### src/rtl/phys_pkg.sv
// Shared types and helpers for the car kinematics stage and the collision resolver.
package phys_pkg;

    // Step sequencer states.
    typedef enum logic [2:0] {
        IDLE,
        ACCEL,
        ISSUE,
        WAIT,
        COMMIT
    } phys_state_t;

    // Signed add clamped to [-lim, +lim]; operands are sign-extended to int by the caller,
    // so the sum never wraps for any position width below 31 bits.
    function automatic int sat_add(input int a, input int b, input int lim);
        int s;
        s = a + b;
        if (s > lim) begin
            s = lim;
        end else if (s < -lim) begin
            s = -lim;
        end
        return s;
    endfunction

endpackage

### src/rtl/physics_step_vel_sat.sv
// Registered signed saturating accumulator; one instance per velocity axis.
module vel_sat
    import phys_pkg::*;
#(
    parameter int unsigned W   = 8,
    parameter int          LIM = 16
) (
    input  logic                clk,
    input  logic                rst,
    input  logic                clr,
    input  logic                en,
    input  logic signed [W-1:0] inc,
    output logic signed [W-1:0] sum_c,
    output logic signed [W-1:0] value
);

    // Next accumulator value, exposed so the caller can derive the motion vector in the same cycle.
    always_comb begin
        sum_c = W'(sat_add(int'(value), int'(inc), LIM));
    end

    // Clear wins over accumulate.
    always_ff @(posedge clk or posedge rst) begin
        if (rst) begin
            value <= '0;
        end else if (clr) begin
            value <= '0;
        end else if (en) begin
            value <= sum_c;
        end
    end

endmodule

### src/rtl/physics_step.sv
// Per-frame car kinematics: accelerate, hand the motion vector to the collision resolver,
// then commit the resolved position and stop motion on any blocked axis.
module physics_step
    import phys_pkg::*;
#(
    parameter int unsigned POSITION_SIZE = 8,
    parameter int          GRAVITY       = 1,
    parameter int unsigned V_MAX         = 16,
    parameter int unsigned DT            = 1,
    parameter int unsigned TIMEOUT       = 255
) (
    input  logic                            clk_in,
    input  logic                            rst_in,
    input  logic                            load_in,
    input  logic [POSITION_SIZE-1:0]        init_x_in,
    input  logic [POSITION_SIZE-1:0]        init_y_in,
    input  logic                            frame_in,
    input  logic signed [POSITION_SIZE-1:0] accel_x_in,
    output logic                            coll_begin_out,
    output logic [POSITION_SIZE-1:0]        coll_pos_x_out,
    output logic [POSITION_SIZE-1:0]        coll_pos_y_out,
    output logic signed [POSITION_SIZE-1:0] coll_dx_out,
    output logic signed [POSITION_SIZE-1:0] coll_dy_out,
    input  logic                            coll_result_in,
    input  logic [POSITION_SIZE-1:0]        coll_x_new_in,
    input  logic [POSITION_SIZE-1:0]        coll_y_new_in,
    output logic [POSITION_SIZE-1:0]        pos_x_out,
    output logic [POSITION_SIZE-1:0]        pos_y_out,
    output logic signed [POSITION_SIZE-1:0] vel_x_out,
    output logic signed [POSITION_SIZE-1:0] vel_y_out,
    output logic                            busy_out,
    output logic                            step_done_out,
    output logic                            overrun_out,
    output logic                            timeout_out
);

    localparam int unsigned PS    = POSITION_SIZE;
    localparam int          VLIM  = int'(V_MAX);
    localparam int          DTI   = int'(DT);
    localparam int unsigned CNT_W = (TIMEOUT > 1) ? $clog2(TIMEOUT + 1) : 1;

    localparam logic [CNT_W-1:0]     CNT_LAST = CNT_W'(TIMEOUT - 1);
    localparam logic signed [PS-1:0] GRAV_INC = PS'(GRAVITY);

    phys_state_t state;
    phys_state_t state_next;

    logic                 do_load;
    logic                 do_start;
    logic                 do_accel;
    logic                 do_hit;
    logic                 do_expire;
    logic                 blk_x;
    logic                 blk_y;
    logic                 clr_x;
    logic                 clr_y;
    logic signed [PS-1:0] accel_q;
    logic signed [PS-1:0] x_sum;
    logic signed [PS-1:0] y_sum;
    logic [CNT_W-1:0]     wait_cnt;

    // A returned coordinate is blocked when it is not the unwrapped pos+delta.
    always_comb begin
        blk_x = (int'(coll_pos_x_out) + int'(coll_dx_out)) != int'(coll_x_new_in);
        blk_y = (int'(coll_pos_y_out) + int'(coll_dy_out)) != int'(coll_y_new_in);
    end

    // Step sequencer state register.
    always_ff @(posedge clk_in or posedge rst_in) begin
        if (rst_in) begin
            state <= IDLE;
        end else begin
            state <= state_next;
        end
    end

    // Next-state and per-cycle strobes; load beats frame in IDLE, result beats timeout in WAIT.
    always_comb begin
        state_next = state;
        do_load    = 1'b0;
        do_start   = 1'b0;
        do_accel   = 1'b0;
        do_hit     = 1'b0;
        do_expire  = 1'b0;
        case (state)
            IDLE: begin
                if (load_in) begin
                    do_load = 1'b1;
                end else if (frame_in) begin
                    do_start   = 1'b1;
                    state_next = ACCEL;
                end
            end
            ACCEL: begin
                do_accel   = 1'b1;
                state_next = ISSUE;
            end
            ISSUE: begin
                state_next = WAIT;
            end
            WAIT: begin
                if (coll_result_in) begin
                    do_hit     = 1'b1;
                    state_next = COMMIT;
                end else if (wait_cnt == CNT_LAST) begin
                    do_expire  = 1'b1;
                    state_next = IDLE;
                end
            end
            COMMIT: begin
                state_next = IDLE;
            end
            default: begin
                state_next = IDLE;
            end
        endcase
        clr_x = do_load | (do_hit & blk_x);
        clr_y = do_load | (do_hit & blk_y);
    end

    vel_sat #(
        .W   (PS),
        .LIM (VLIM)
    ) u_vel_x (
        .clk   (clk_in),
        .rst   (rst_in),
        .clr   (clr_x),
        .en    (do_accel),
        .inc   (accel_q),
        .sum_c (x_sum),
        .value (vel_x_out)
    );

    vel_sat #(
        .W   (PS),
        .LIM (VLIM)
    ) u_vel_y (
        .clk   (clk_in),
        .rst   (rst_in),
        .clr   (clr_y),
        .en    (do_accel),
        .inc   (GRAV_INC),
        .sum_c (y_sum),
        .value (vel_y_out)
    );

    // Handshake and status pulses, registered so they line up with the state they describe.
    always_ff @(posedge clk_in or posedge rst_in) begin
        if (rst_in) begin
            coll_begin_out <= 1'b0;
            step_done_out  <= 1'b0;
            busy_out       <= 1'b0;
        end else begin
            coll_begin_out <= do_accel;
            step_done_out  <= do_hit;
            busy_out       <= (state_next != IDLE);
        end
    end

    // Acceleration is sampled only when a frame is accepted.
    always_ff @(posedge clk_in or posedge rst_in) begin
        if (rst_in) begin
            accel_q <= '0;
        end else if (do_start) begin
            accel_q <= accel_x_in;
        end
    end

    // Resolver payload uses the freshly accelerated velocity and is held until the next step.
    always_ff @(posedge clk_in or posedge rst_in) begin
        if (rst_in) begin
            coll_pos_x_out <= '0;
            coll_pos_y_out <= '0;
            coll_dx_out    <= '0;
            coll_dy_out    <= '0;
        end else if (do_accel) begin
            coll_pos_x_out <= pos_x_out;
            coll_pos_y_out <= pos_y_out;
            coll_dx_out    <= PS'(sat_add(int'(x_sum) * DTI, 0, VLIM));
            coll_dy_out    <= PS'(sat_add(int'(y_sum) * DTI, 0, VLIM));
        end
    end

    // Resolver wait counter, restarted on the way into WAIT.
    always_ff @(posedge clk_in or posedge rst_in) begin
        if (rst_in) begin
            wait_cnt <= '0;
        end else if (state == ISSUE) begin
            wait_cnt <= '0;
        end else if (state == WAIT) begin
            wait_cnt <= wait_cnt + CNT_W'(1);
        end
    end

    // Committed position: loaded in IDLE or taken from the resolver result.
    always_ff @(posedge clk_in or posedge rst_in) begin
        if (rst_in) begin
            pos_x_out <= '0;
            pos_y_out <= '0;
        end else if (do_load) begin
            pos_x_out <= init_x_in;
            pos_y_out <= init_y_in;
        end else if (do_hit) begin
            pos_x_out <= coll_x_new_in;
            pos_y_out <= coll_y_new_in;
        end
    end

    // Sticky error flags, cleared only by a load.
    always_ff @(posedge clk_in or posedge rst_in) begin
        if (rst_in) begin
            overrun_out <= 1'b0;
            timeout_out <= 1'b0;
        end else if (do_load) begin
            overrun_out <= 1'b0;
            timeout_out <= 1'b0;
        end else begin
            if (frame_in && (state != IDLE)) begin
                overrun_out <= 1'b1;
            end
            if (do_expire) begin
                timeout_out <= 1'b1;
            end
        end
    end

endmodule

### config.mk
export PLATFORM = asap7
export DESIGN_NAME = physics_step
export DESIGN_NICKNAME = d
export VERILOG_FILES = /design/src/rtl/phys_pkg.sv /design/src/rtl/physics_step_vel_sat.sv /design/src/rtl/physics_step.sv
export SDC_FILE = /design/constraint.sdc
export NUM_CORES = 1
export LEC_CHECK = 0
export BUFFER_PORTS_ARGS = -buffer_cell BUFx2_ASAP7_75t_R
export CAP_MARGIN = 20
export CORE_ASPECT_RATIO = 0.6
export CORE_UTILIZATION = 45
export CORNER = TC
export CTS_CLUSTER_SIZE = 14
export DETAILED_ROUTE_END_ITERATION = 7
export GPL_TIMING_DRIVEN = 0
export HOLD_SLACK_MARGIN = 6.0
export PLACE_DENSITY = 0.66
export SYNTH_ARGS = -nofsm -noshare
export SYNTH_HDL_FRONTEND = slang
export SYNTH_HIERARCHICAL = 1
export SYNTH_MINIMUM_KEEP_SIZE = 0
export SYNTH_SLANG_ARGS = --single-unit
### constraint.sdc
# times in ps, capacitances in fF
create_clock -name clk_in -period 1043 [get_ports clk_in]
set_clock_uncertainty 5 [all_clocks]
set_input_delay 104.3 -clock clk_in [delete_from_list [all_inputs] [get_ports clk_in]]
set_output_delay 104.3 -clock clk_in [all_outputs]
set_load 0.5 [all_outputs]
* Word level (Yosys, flattened, before mapping)
Index checks and enable logic that the tools add are counted.
** Operators by class
- Eq/ne operators :: 6
- Add/sub/neg operators :: 5
- Bitwise operators :: 4
- $mul :: 0
- Muxes and demuxes :: 38
- Div/mod/pow operators :: 0
- Shift operators :: 0
- Order comparisons :: 8
- Reduce and logical (&&, ||, !) cells :: 10
** Operators by type and width (number)
- 2-to-1 mux 8 bit :: 18
- adder 9 x 8 -> 10 bit :: 2
- inequality test 10 x 9 -> 1 bit :: 2
- greater-than comparator 9 x 6 -> 1 bit, second input constant :: 2
- less-than comparator 9 x 5 -> 1 bit, second input constant :: 2
- greater-than comparator 8 x 6 -> 1 bit, second input constant :: 2
- less-than comparator 8 x 5 -> 1 bit, second input constant :: 2
- 2-to-1 mux 1 bit :: 15
- 2-to-1 mux 3 bit :: 4
- one-hot mux 3 bit (4 select lines) :: 1
- nonzero test 2 bit :: 6
- adder 8 x 2 -> 9 bit, second input constant :: 1
- adder 8 x 8 -> 9 bit :: 1
- adder 8 x 1 -> 8 bit, second input constant :: 1
- equality test 8 bit, second input constant :: 1
- equality test 3 x 2 -> 1 bit, second input constant :: 2
- nonzero test 3 bit :: 2
- equality test 3 x 1 -> 1 bit, second input constant :: 1
- zero test 3 bit :: 1
- bitwise AND 1 bit :: 2
- OR 1 bit :: 2
- logical AND 1 bit :: 1
** Storage, ports and cells
- RAM bits :: 0
- Memories :: 0
- Bits in registers :: 88
- Bits in read-only memories :: 0
- Word-level logic and storage cells :: 87
- Latch bits :: 0

* Logic depth before layout (Yosys ltp)
Gate-level depths: netlist (run 1).
- Word-level depth :: 7
- Depth in mapped cells :: 17

* Cells and area by module
Netlist (run 1), hierarchy kept.
** Modules (own cells, without submodules)
- physics_step :: instances 1, cells an instance 437, area an instance 62.125 um^2, sequential area each 25.398 um^2
- vel_sat :: instances 2, cells an instance 88, area an instance 10.439 um^2, sequential area each 2.274 um^2

* Least setup slack after synthesis (run 1)
OpenSTA, ideal clock, no wires.
- Kind :: register to register
- From :: reg u_vel_x.value[1]
- To :: reg coll_dx_out[0]
- Path buffers :: 0
- Clock period less this slack :: 511.0 ps
- Arrival :: 485.6 ps
- Setup time :: 20.4 ps
- Cell stages (with the launch flop) :: 16
- Path slack :: 532.0 ps
- Cell sequence :: DFFASRHQNx1 INVx2 AO22x1 AND5x1 AO221x1 OA21x2 OA21x2 FAx1 INVx1 OR5x1 OAI22x1 AND2x2 OR4x1 AOI21x1 OA21x2 AO22x1
** Between the ends
- Longest elaborated chain between the ends :: 7
- Elaborated cells on any way between the ends :: 9
- Those cells by class :: 1 x add/sub; 4 x order compare; 4 x mux
** RTL lines
- from (decl) :: line physics_step_vel_sat.sv:14 : output logic signed [W-1:0] value
- from (signal assigned) :: line physics_step_vel_sat.sv:29 : value <= sum_c;
- adder 8 x 8 -> 9 bit (*) :: line phys_pkg.sv:17 : s = a + b;
- less-than comparator 9 x 5 -> 1 bit :: line phys_pkg.sv:20 : end else if (s < -lim) begin
- 2-to-1 mux 8 bit :: line phys_pkg.sv:20
- 2-to-1 mux 8 bit (*) :: line phys_pkg.sv:18 : if (s > lim) begin
- named net x_sum[0] :: line physics_step.sv:58 : logic signed [PS-1:0] x_sum;
- less-than comparator 8 x 5 -> 1 bit :: line phys_pkg.sv:20
- 2-to-1 mux 8 bit :: line phys_pkg.sv:20
- 2-to-1 mux 8 bit (*) :: line phys_pkg.sv:18
- to (signal assigned) :: line physics_step.sv:179 : coll_dx_out <= PS'(sat_add(int'(x_sum) * DTI, 0, VLIM));
- to (decl) :: line physics_step.sv:22 : output logic signed [POSITION_SIZE-1:0] coll_dx_out,
Mark *: on every way through the listed nets, which the timed path passes. The rest lies on a longest branch.
A chain may end at the register's enable or synchronous reset.

* Worst setup path after layout (run 1)
Ends and elaborated chain as after synthesis.

==> summary.txt, run 1 <==
CTS
  – Clock Latency Late Sink: 65 ps
  – Clock-pin slew on the worst setup and hold paths: 23 ps
  – Total setup buffers inserted after CTS: 0
  – Post-CTS resize count: 0
  – Root buf cell: BUFx4
  – Clock Path Buffers: 2
  – CTS Sinks: 79
  – Hold Buf Count CTS: 0
  – CTS tree: built
  – TritonCTS Buffers: 9
  – Number of H-tree levels: 3

Route
  – Post-route antenna net violation count: 0
  – Top sig layer: M5
  – M2 WL: 823 um
  – DR WL M4: 237 um
  – 1st-pass router iterations: 4
  – Total wire length: 1950 um
  – Vias: 6523
  – Residual DRC count: 0
  – Drt via density: 7.07
  – WL per Instance: 2.11 um
  – Initial drt markers: 179
  – Detail Route M3 WL: 825 um

Logic synthesis
  – Adder-cell share of the synthesized area: 0.0274
  – Synth Flop Type: DFFASRHQNx1
  – Mean Syn Cell Area: 0.135 sq um
  – Simple-gate share of the synthesized area: 0.205
  – Yosys reg bits: 79
  – Register area share after synthesis: 0.361
  – Main combinational cell family by area after synthesis: compound AO/OA/AOI/OAI gates
  – Cell count after synthesis: 613
  – Synth cell types: 41
  – Post-synth top area share: 0.361
  – Post-synthesis compound-gate area fraction: 0.210
  – Synth Warn #: 34
  – Mapped cell area: 83.0 sq um
  – Synth area leader: DFFASRHQNx1
  – Ys async rst share: 1.00
  – Synth top area cells: DFFASRHQNx1, XNOR2x2, OA21x2
  – Fraction of synthesized cell area in xor and xnor cells: 0.111

Min path
  – Min-Delay Path Class: in2async

Global routing
  – Total track usage: 0.0979
  – Largest net degree at the start of global routing: 25
  – First-pass GRT wire length: 2990 um
  – Vias in the first global route: 5891
  – Total grt overflow: 0

Timing
  – Slew Viols, Final: 0
  – Least-Margin Pin Slew: 134 ps
  – Max Fclk: 1.80 GHz
  – Final setup violating endpoints: 0
  – Worst rel slew slack: 0.580
  – Final hold vios: 0
  – Total negative slack: 0 ps
  – RSZ-0062 raised after global routing: no
  – Clock period minus final worst setup slack: 554 ps
  – Period utilization: 0.531
  – Hold slack: 43.1 ps

Cells and area
  – Share of post-route cells with drive strength above 1: 0.427
  – Layout Nets: 894
  – # diodes: 0
  – Layout area overhead: 20.8%
  – Fin cells: 923
  – Layout fillers: 1031
  – Finished Core Util: 0.559

Power
  – Power density over cell area: 6440 mW/mm^2
  – Tot Pwr: 646 uW
  – P_leak: 71.6 nW
  – VDD IR max: 0.00156 V

Floorplanning
  – Die Ht: 12.5 um
  – Die width: 19.5 um
  – Count of standard-cell rows: 38
  – Ports: 114
  – Die ar.: 245 sq um
  – Initial Utilization: 0.462
  – Core area: 180 sq um

Setup path
  – CP endpoint: coll_dx_out[0]
  – Worst r2r path cells: 15
  – Crit path capture type: flop
  – Flop-to-flop setup slack: 489 ps
  – CP Launch Point: u_vel_x/value[1]
  – Critical path type: reg2reg
  – CP arrival: 597 ps
  – CP Launch Type: flop
  – Reg2Reg Launch Point: u_vel_x/value[1]
  – Worst-path fanout max: 8
  – R2r endpoint: coll_dx_out[0]
  – Required time of the critical path: 1086 ps

Placement
  – Number of buffers added on ports: 112
  – Placed insts: 908
  – Placer Congestion: 0.563
  – DPL Wire Length: 1530 um

Job
  – Maxcap violations: 0

Run status
  – Status: finished, final reports clean
[worst min path at each step]
stage                            from          endpoint  slack [ps]  depth (start not counted)
after CTS                      rst_in  u_vel_x/value[1]          41                          2
after detailed placement  overrun_out       overrun_out          53                          1
final                          rst_in  u_vel_y/value[1]          43                          2
after global placement    overrun_out       overrun_out          53                          1
after global routing           rst_in  u_vel_y/value[1]          41                          2
after floorplan           overrun_out       overrun_out          51                          1
[cell usage in the layout (no fill, tap or decap), types with 6 or more instances in the layout]
master / netlist / layout
AND2x2: 26 / 26
AND3x1: 12 / 12
AO21x1: 23 / 23
AO221x1: 23 / 23
AO22x1: 11 / 11
AO32x1: 7 / 7
AOI21x1: 7 / 7
BUFx2: 32 / 144
BUFx4: 0 / 9
DFFASRHQNx1: 79 / 79
FAx1: 6 / 6
INVx1: 81 / 80
INVx2: 8 / 9
MAJx2: 8 / 8
NAND2x1: 37 / 37
NOR2x1: 31 / 31
OA211x2: 12 / 12
OA21x2: 44 / 44
OR2x2: 34 / 34
OR3x1: 18 / 18
OR4x1: 9 / 9
OR5x1: 7 / 7
TIEHIx1: 3 / 83
TIELOx1: 1 / 26
XNOR2x2: 43 / 43
XOR2x2: 9 / 9
[cell type report]
cell class / count / area [sq um] / share of cell area
multi-input cells: 403 / 45.9 / 0.458
tie cells: 109 / 4.77 / 0.0475
clock inverters: 2 / 0.146 / 0.00145
inverters: 91 / 4.17 / 0.0416
well taps: 76 / 2.22 / 0.0221
repair buffers: 114 / 8.69 / 0.0866
clock buffers: 13 / 1.65 / 0.0164
plain buffers: 36 / 2.80 / 0.0279
flip-flops and latches: 79 / 29.9 / 0.299
[where the power goes]
part	leakage (nW)	switching (mW)	internal, mW	total (mW)
clock	2.25	0.0309	0.0299	0.0608
sequential	13.3	0.0348	0.132	0.166
combinational	56.0	0.199	0.220	0.419
total	71.6	0.264	0.382	0.646
[worst max-delay path, cell delays in order, from the launching register on]
cell         delay (ps)
DFFASRHQNx1          78
INVx2                15
AO22x1               32
AND5x1               27
AO221x1              42
OA21x2               30
OA21x2               25
FAx1                 75
INVx1                18
OR5x1                31
OAI22x1              29
AND2x2               31
OR4x1                40
AOI21x1              13
OA21x2               24
AO22x1               22
[kinds of logic after synthesis]
group | count (synthesis)
and+or+nand+nor | 186
AOI/OAI and AO/OA | 146
buffers and inverters | 127
DFF | 79
xor gates and xnor gates | 57
adders and majority gates | 14
other | 4
[stage by stage]
stage               setup slack (ps)  instance area (sq um)
floorplan                        532                   87.6
global placement                 500                   98.0
detailed placement               493                   98.5
CTS                              489                    100
global route                     470                    100
finish                           489                    100
[metal layers]
layer  vias up  GRT usage
M7           -          0
M6           0          0
M5           0     0.0215
M4          69     0.0376
M3         438      0.175
M2        3628      0.247
M1        2388          -
[flip-flops by register name (all words and copies together), names as in the netlist]
signal          count
pos_x_out           8
busy_out            1
u_vel_y/value       6
pos_y_out           8
coll_pos_x_out      8
coll_dx_out         6
accel_q             8
overrun_out         1
timeout_out         1
coll_dy_out         6
coll_begin_out      1
u_vel_x/value       6
state               3
wait_cnt            8
coll_pos_y_out      8
[cells in the mapped netlist (all sizes together), types with 2 or more instances]
cell	number
AOI21	7
OA21	44
AO211	2
AO32	7
OAI21	5
MAJ	8
OR3	19
XNOR2	48
OR4	9
OAI22	4
NOR2	31
OR5	7
AO22	11
AND3	12
BUF	36
AO221	23
XOR2	9
AND2	26
AOI211	2
OA22	2
OA31	3
AO21	23
AND4	6
TIEHI	3
OA211	12
NAND3	3
OR2	34
NAND2	37
INV	91
AND5	2
DFFASRHQN	79
FA	6
No activity file was read; power rests on OpenSTA's default activity.
==> inputs of run 2 (changes only) <==
--- a/config.mk
+++ b/config.mk
@@ -14,7 +14,7 @@
 export DETAILED_ROUTE_END_ITERATION = 7
 export GPL_TIMING_DRIVEN = 0
 export HOLD_SLACK_MARGIN = 6.0
-export PLACE_DENSITY = 0.66
+export PLACE_DENSITY = 0.68
 export SYNTH_ARGS = -nofsm -noshare
 export SYNTH_HDL_FRONTEND = slang
 export SYNTH_HIERARCHICAL = 1
==> constraint.sdc (replaced) <==
# times in ps, capacitances in fF
create_clock -name clk_in -period 462 [get_ports clk_in]
set_clock_uncertainty 5 [all_clocks]
set_input_delay 46.2 -clock clk_in [delete_from_list [all_inputs] [get_ports clk_in]]
set_output_delay 46.2 -clock clk_in [all_outputs]
set_load 0.5 [all_outputs]
==> run 2 against run 1 <==
  * The run now ends with negative setup slack unresolved
  * Register-to-register slack worse by 530 ps
  * Utilization increased by 3.7 points
  * Fmax grew 10%
  * Critical path type unchanged
  * Wire length up 3.1%
  * Largest power group unchanged
  * Via count rose by 3.9%
  * Die area is the same
  * Cell count is 8.5% higher
  * Sequential share of layout area shrank 1.8 points
==> summary.txt, run 2 (same netlist as run 1, synthesis figures left out) <==
Setup path
  – Worst r2r path cells: 15
  – Required time of the critical path: 507 ps
  – R2r endpoint: coll_dx_out[2]
  – Reg2Reg Launch Point: u_vel_x/value[0]
  – CP peak stage delay: 70 ps
  – CP arrival: 549 ps
  – Crit path capture type: flop
  – CP bufs+invs: 2
  – CP Launch Type: flop
  – Worst-path fanout max: 5
  – Crit-path slowest cell: DFFASRHQNx1
  – Critical path type: reg2reg
  – Crit path cell chain: INVx3, AO22x2, AND5x1, AO221x1, OA21x2, OA21x2, FAx1, INVx1, OR5x1, OAI22x1, AND2x2, OR4x1, AOI21x1, OA21x2, AO22x1
  – CP Launch Point: u_vel_x/value[0]
  – CP delay by family, top: compound AO/OA/AOI/OAI gates
  – Cell mode on critical path: OA21x2
  – Flop-to-flop setup slack: -42 ps

Route
  – WL per Instance: 2.00 um
  – Post-route antenna net violation count: 0
  – DR WL M4: 237 um
  – Vias: 6776
  – Total wire length: 2010 um
  – Drt via density: 6.77
  – 1st-pass router iterations: 4
  – Detail Route M3 WL: 876 um
  – M2 WL: 839 um
  – Initial drt markers: 212
  – Residual DRC count: 0

Placement
  – DPL Wire Length: 1520 um
  – Number of buffers added on ports: 112
  – Pre-CTS setup slack: -84.8 ps
  – Placer Congestion: 0.557
  – Placed insts: 908

Global routing
  – Vias in the first global route: 6212
  – M4 layer usage reported by global route: 0.0360
  – Grt M3 use: 0.184
  – Most Used Layer, Global Route: M2
  – M2 usage: 0.253
  – Total track usage: 0.100
  – Largest net degree at the start of global routing: 31
  – First-pass GRT wire length: 3090 um
  – Total grt overflow: 0

Timing
  – Final hold vios: 0
  – Total negative slack: -230 ps
  – RSZ-0062 raised after global routing: yes
  – Clock period minus final worst setup slack: 504 ps
  – Slew Viols, Final: 0
  – Period utilization: 1.09
  – Worst rel slew slack: 0.715
  – Setup slack after layout: -41.6 ps
  – Final setup violating endpoints: 10
  – Max Fclk: 1.99 GHz
  – Least-Margin Pin Slew: 91.1 ps

Floorplanning
  – Core area: 180 sq um
  – Die Ht: 12.5 um
  – Die ar.: 245 sq um
  – Ports: 114
  – Die width: 19.5 um
  – Initial Utilization: 0.462
  – Count of standard-cell rows: 38

Job
  – Maxcap violations: 0

CTS
  – TritonCTS Buffers: 9
  – Clock-pin slew on the worst setup and hold paths: 24 ps
  – Clock Latency Late Sink: 67 ps
  – CTS tree: built
  – Clock Path Buffers: 2
  – CTS Sinks: 79
  – Root buf cell: BUFx4
  – Number of H-tree levels: 3

Power
  – Tot Pwr: 1.56 mW
  – Power density over cell area: 14600 mW/mm^2
  – VDD IR max: 0.00351 V
  – P_leak: 80.9 nW

Cells and area
  – Most frequent cells in the layout: BUFx2, TIEHIx1, DFFASRHQNx1
  – # diodes: 0
  – Layout area overhead: 28.8%
  – Fin cells: 1001
  – Commonest non-fill, non-tap cell in the layout: BUFx2
  – Layout Nets: 971
  – Share of post-route cells with drive strength above 1: 0.490
  – Finished Core Util: 0.596
  – Layout fillers: 979

Min path
  – Hold_sp: coll_x_new_in[6]
  – Min-Delay Path Class: in2reg
  – Worst Hold End: pos_x_out[6]
  – Hold depth: 2

Run status
  – Status: finished with violations
  – Failing checks: negative setup slack
run 2: cell count changes in the layout (fill, tap and decap cells not counted), moves of 3 or more:
cell | before | now
AO22x1 | 11 | 8
AO22x2 | 0 | 3
BUFx2 | 144 | 183
BUFx3 | 2 | 41
BUFx8 | 3 | 0
INVx1 | 80 | 71
INVx2 | 9 | 18
INVx4 | 0 | 3
run 2: per-stage QoR:
| step | hold WS, ps | instance area (sq um) |
|---|---|---|
| floorplan | 32.7 | 87.6 |
| detailed placement | 52.4 | 98.7 |
| global placement | 52.6 | 98.0 |
| finish | 10.2 | 107 |
| global route | 6.54 | 107 |
| CTS | 6.63 | 106 |
run 2: what timing repair did:
action / 4_1_cts / 5_1_grt
endpoints found under the setup margin: 19 / 16
resized for setup: 6 / 5
endpoints found under the hold margin: 40 / 5
pin swaps: 18 / 18
setup buffers: 30 / 9
hold buffers: 33 / 5
run 2: where the power goes:
part           internal [mW]  switching [mW]  leakage [nW]
Combinational          0.571           0.476          65.2
Sequential             0.297          0.0772          13.3
Clock                 0.0673          0.0758          2.37
Total                  0.936           0.629          80.9
run 2: worst max path at each step:
stage,endpoint,depth (start not counted)
after floorplan,coll_dx_out[0],15
after global placement,coll_dx_out[0],15
after detailed placement,coll_dx_out[2],15
after CTS,coll_dx_out[0],16
after global routing,coll_dx_out[2],16
final,coll_dx_out[2],15
run 2: per-layer routing:
metal | share of wire | vias up
M1 | - | 2540
M2 | 0.42 | 3707
M3 | 0.44 | 463
M4 | 0.12 | 66
M5 | 0.025 | 0
M6 | 0 | 0
M7 | 0 | -
run 2: worst reg2reg max path, delay by kind of cell (launching register included):
| kind | cells | stage delay (ps) |
|---|---|---|
| fa+ha+maj | 1 | 63 |
| flops | 1 | 70 |
| compound gates | 8 | 202 |
| simple gates | 4 | 116 |
| buf+inv | 2 | 33 |
run 2: area by class of cell:
class / instances / area [sq um] / area share
Buffer: 36 / 2.80 / 0.0262
Clock buffer: 13 / 1.60 / 0.0150
Clock inverter: 3 / 0.262 / 0.00245
Inverter: 91 / 4.30 / 0.0402
Multi-Input combinational cell: 403 / 46.0 / 0.431
Sequential cell: 79 / 29.9 / 0.280
Tap cell: 76 / 2.22 / 0.0207
Tie cell: 109 / 4.77 / 0.0446
Timing Repair Buffer: 191 / 15.0 / 0.140
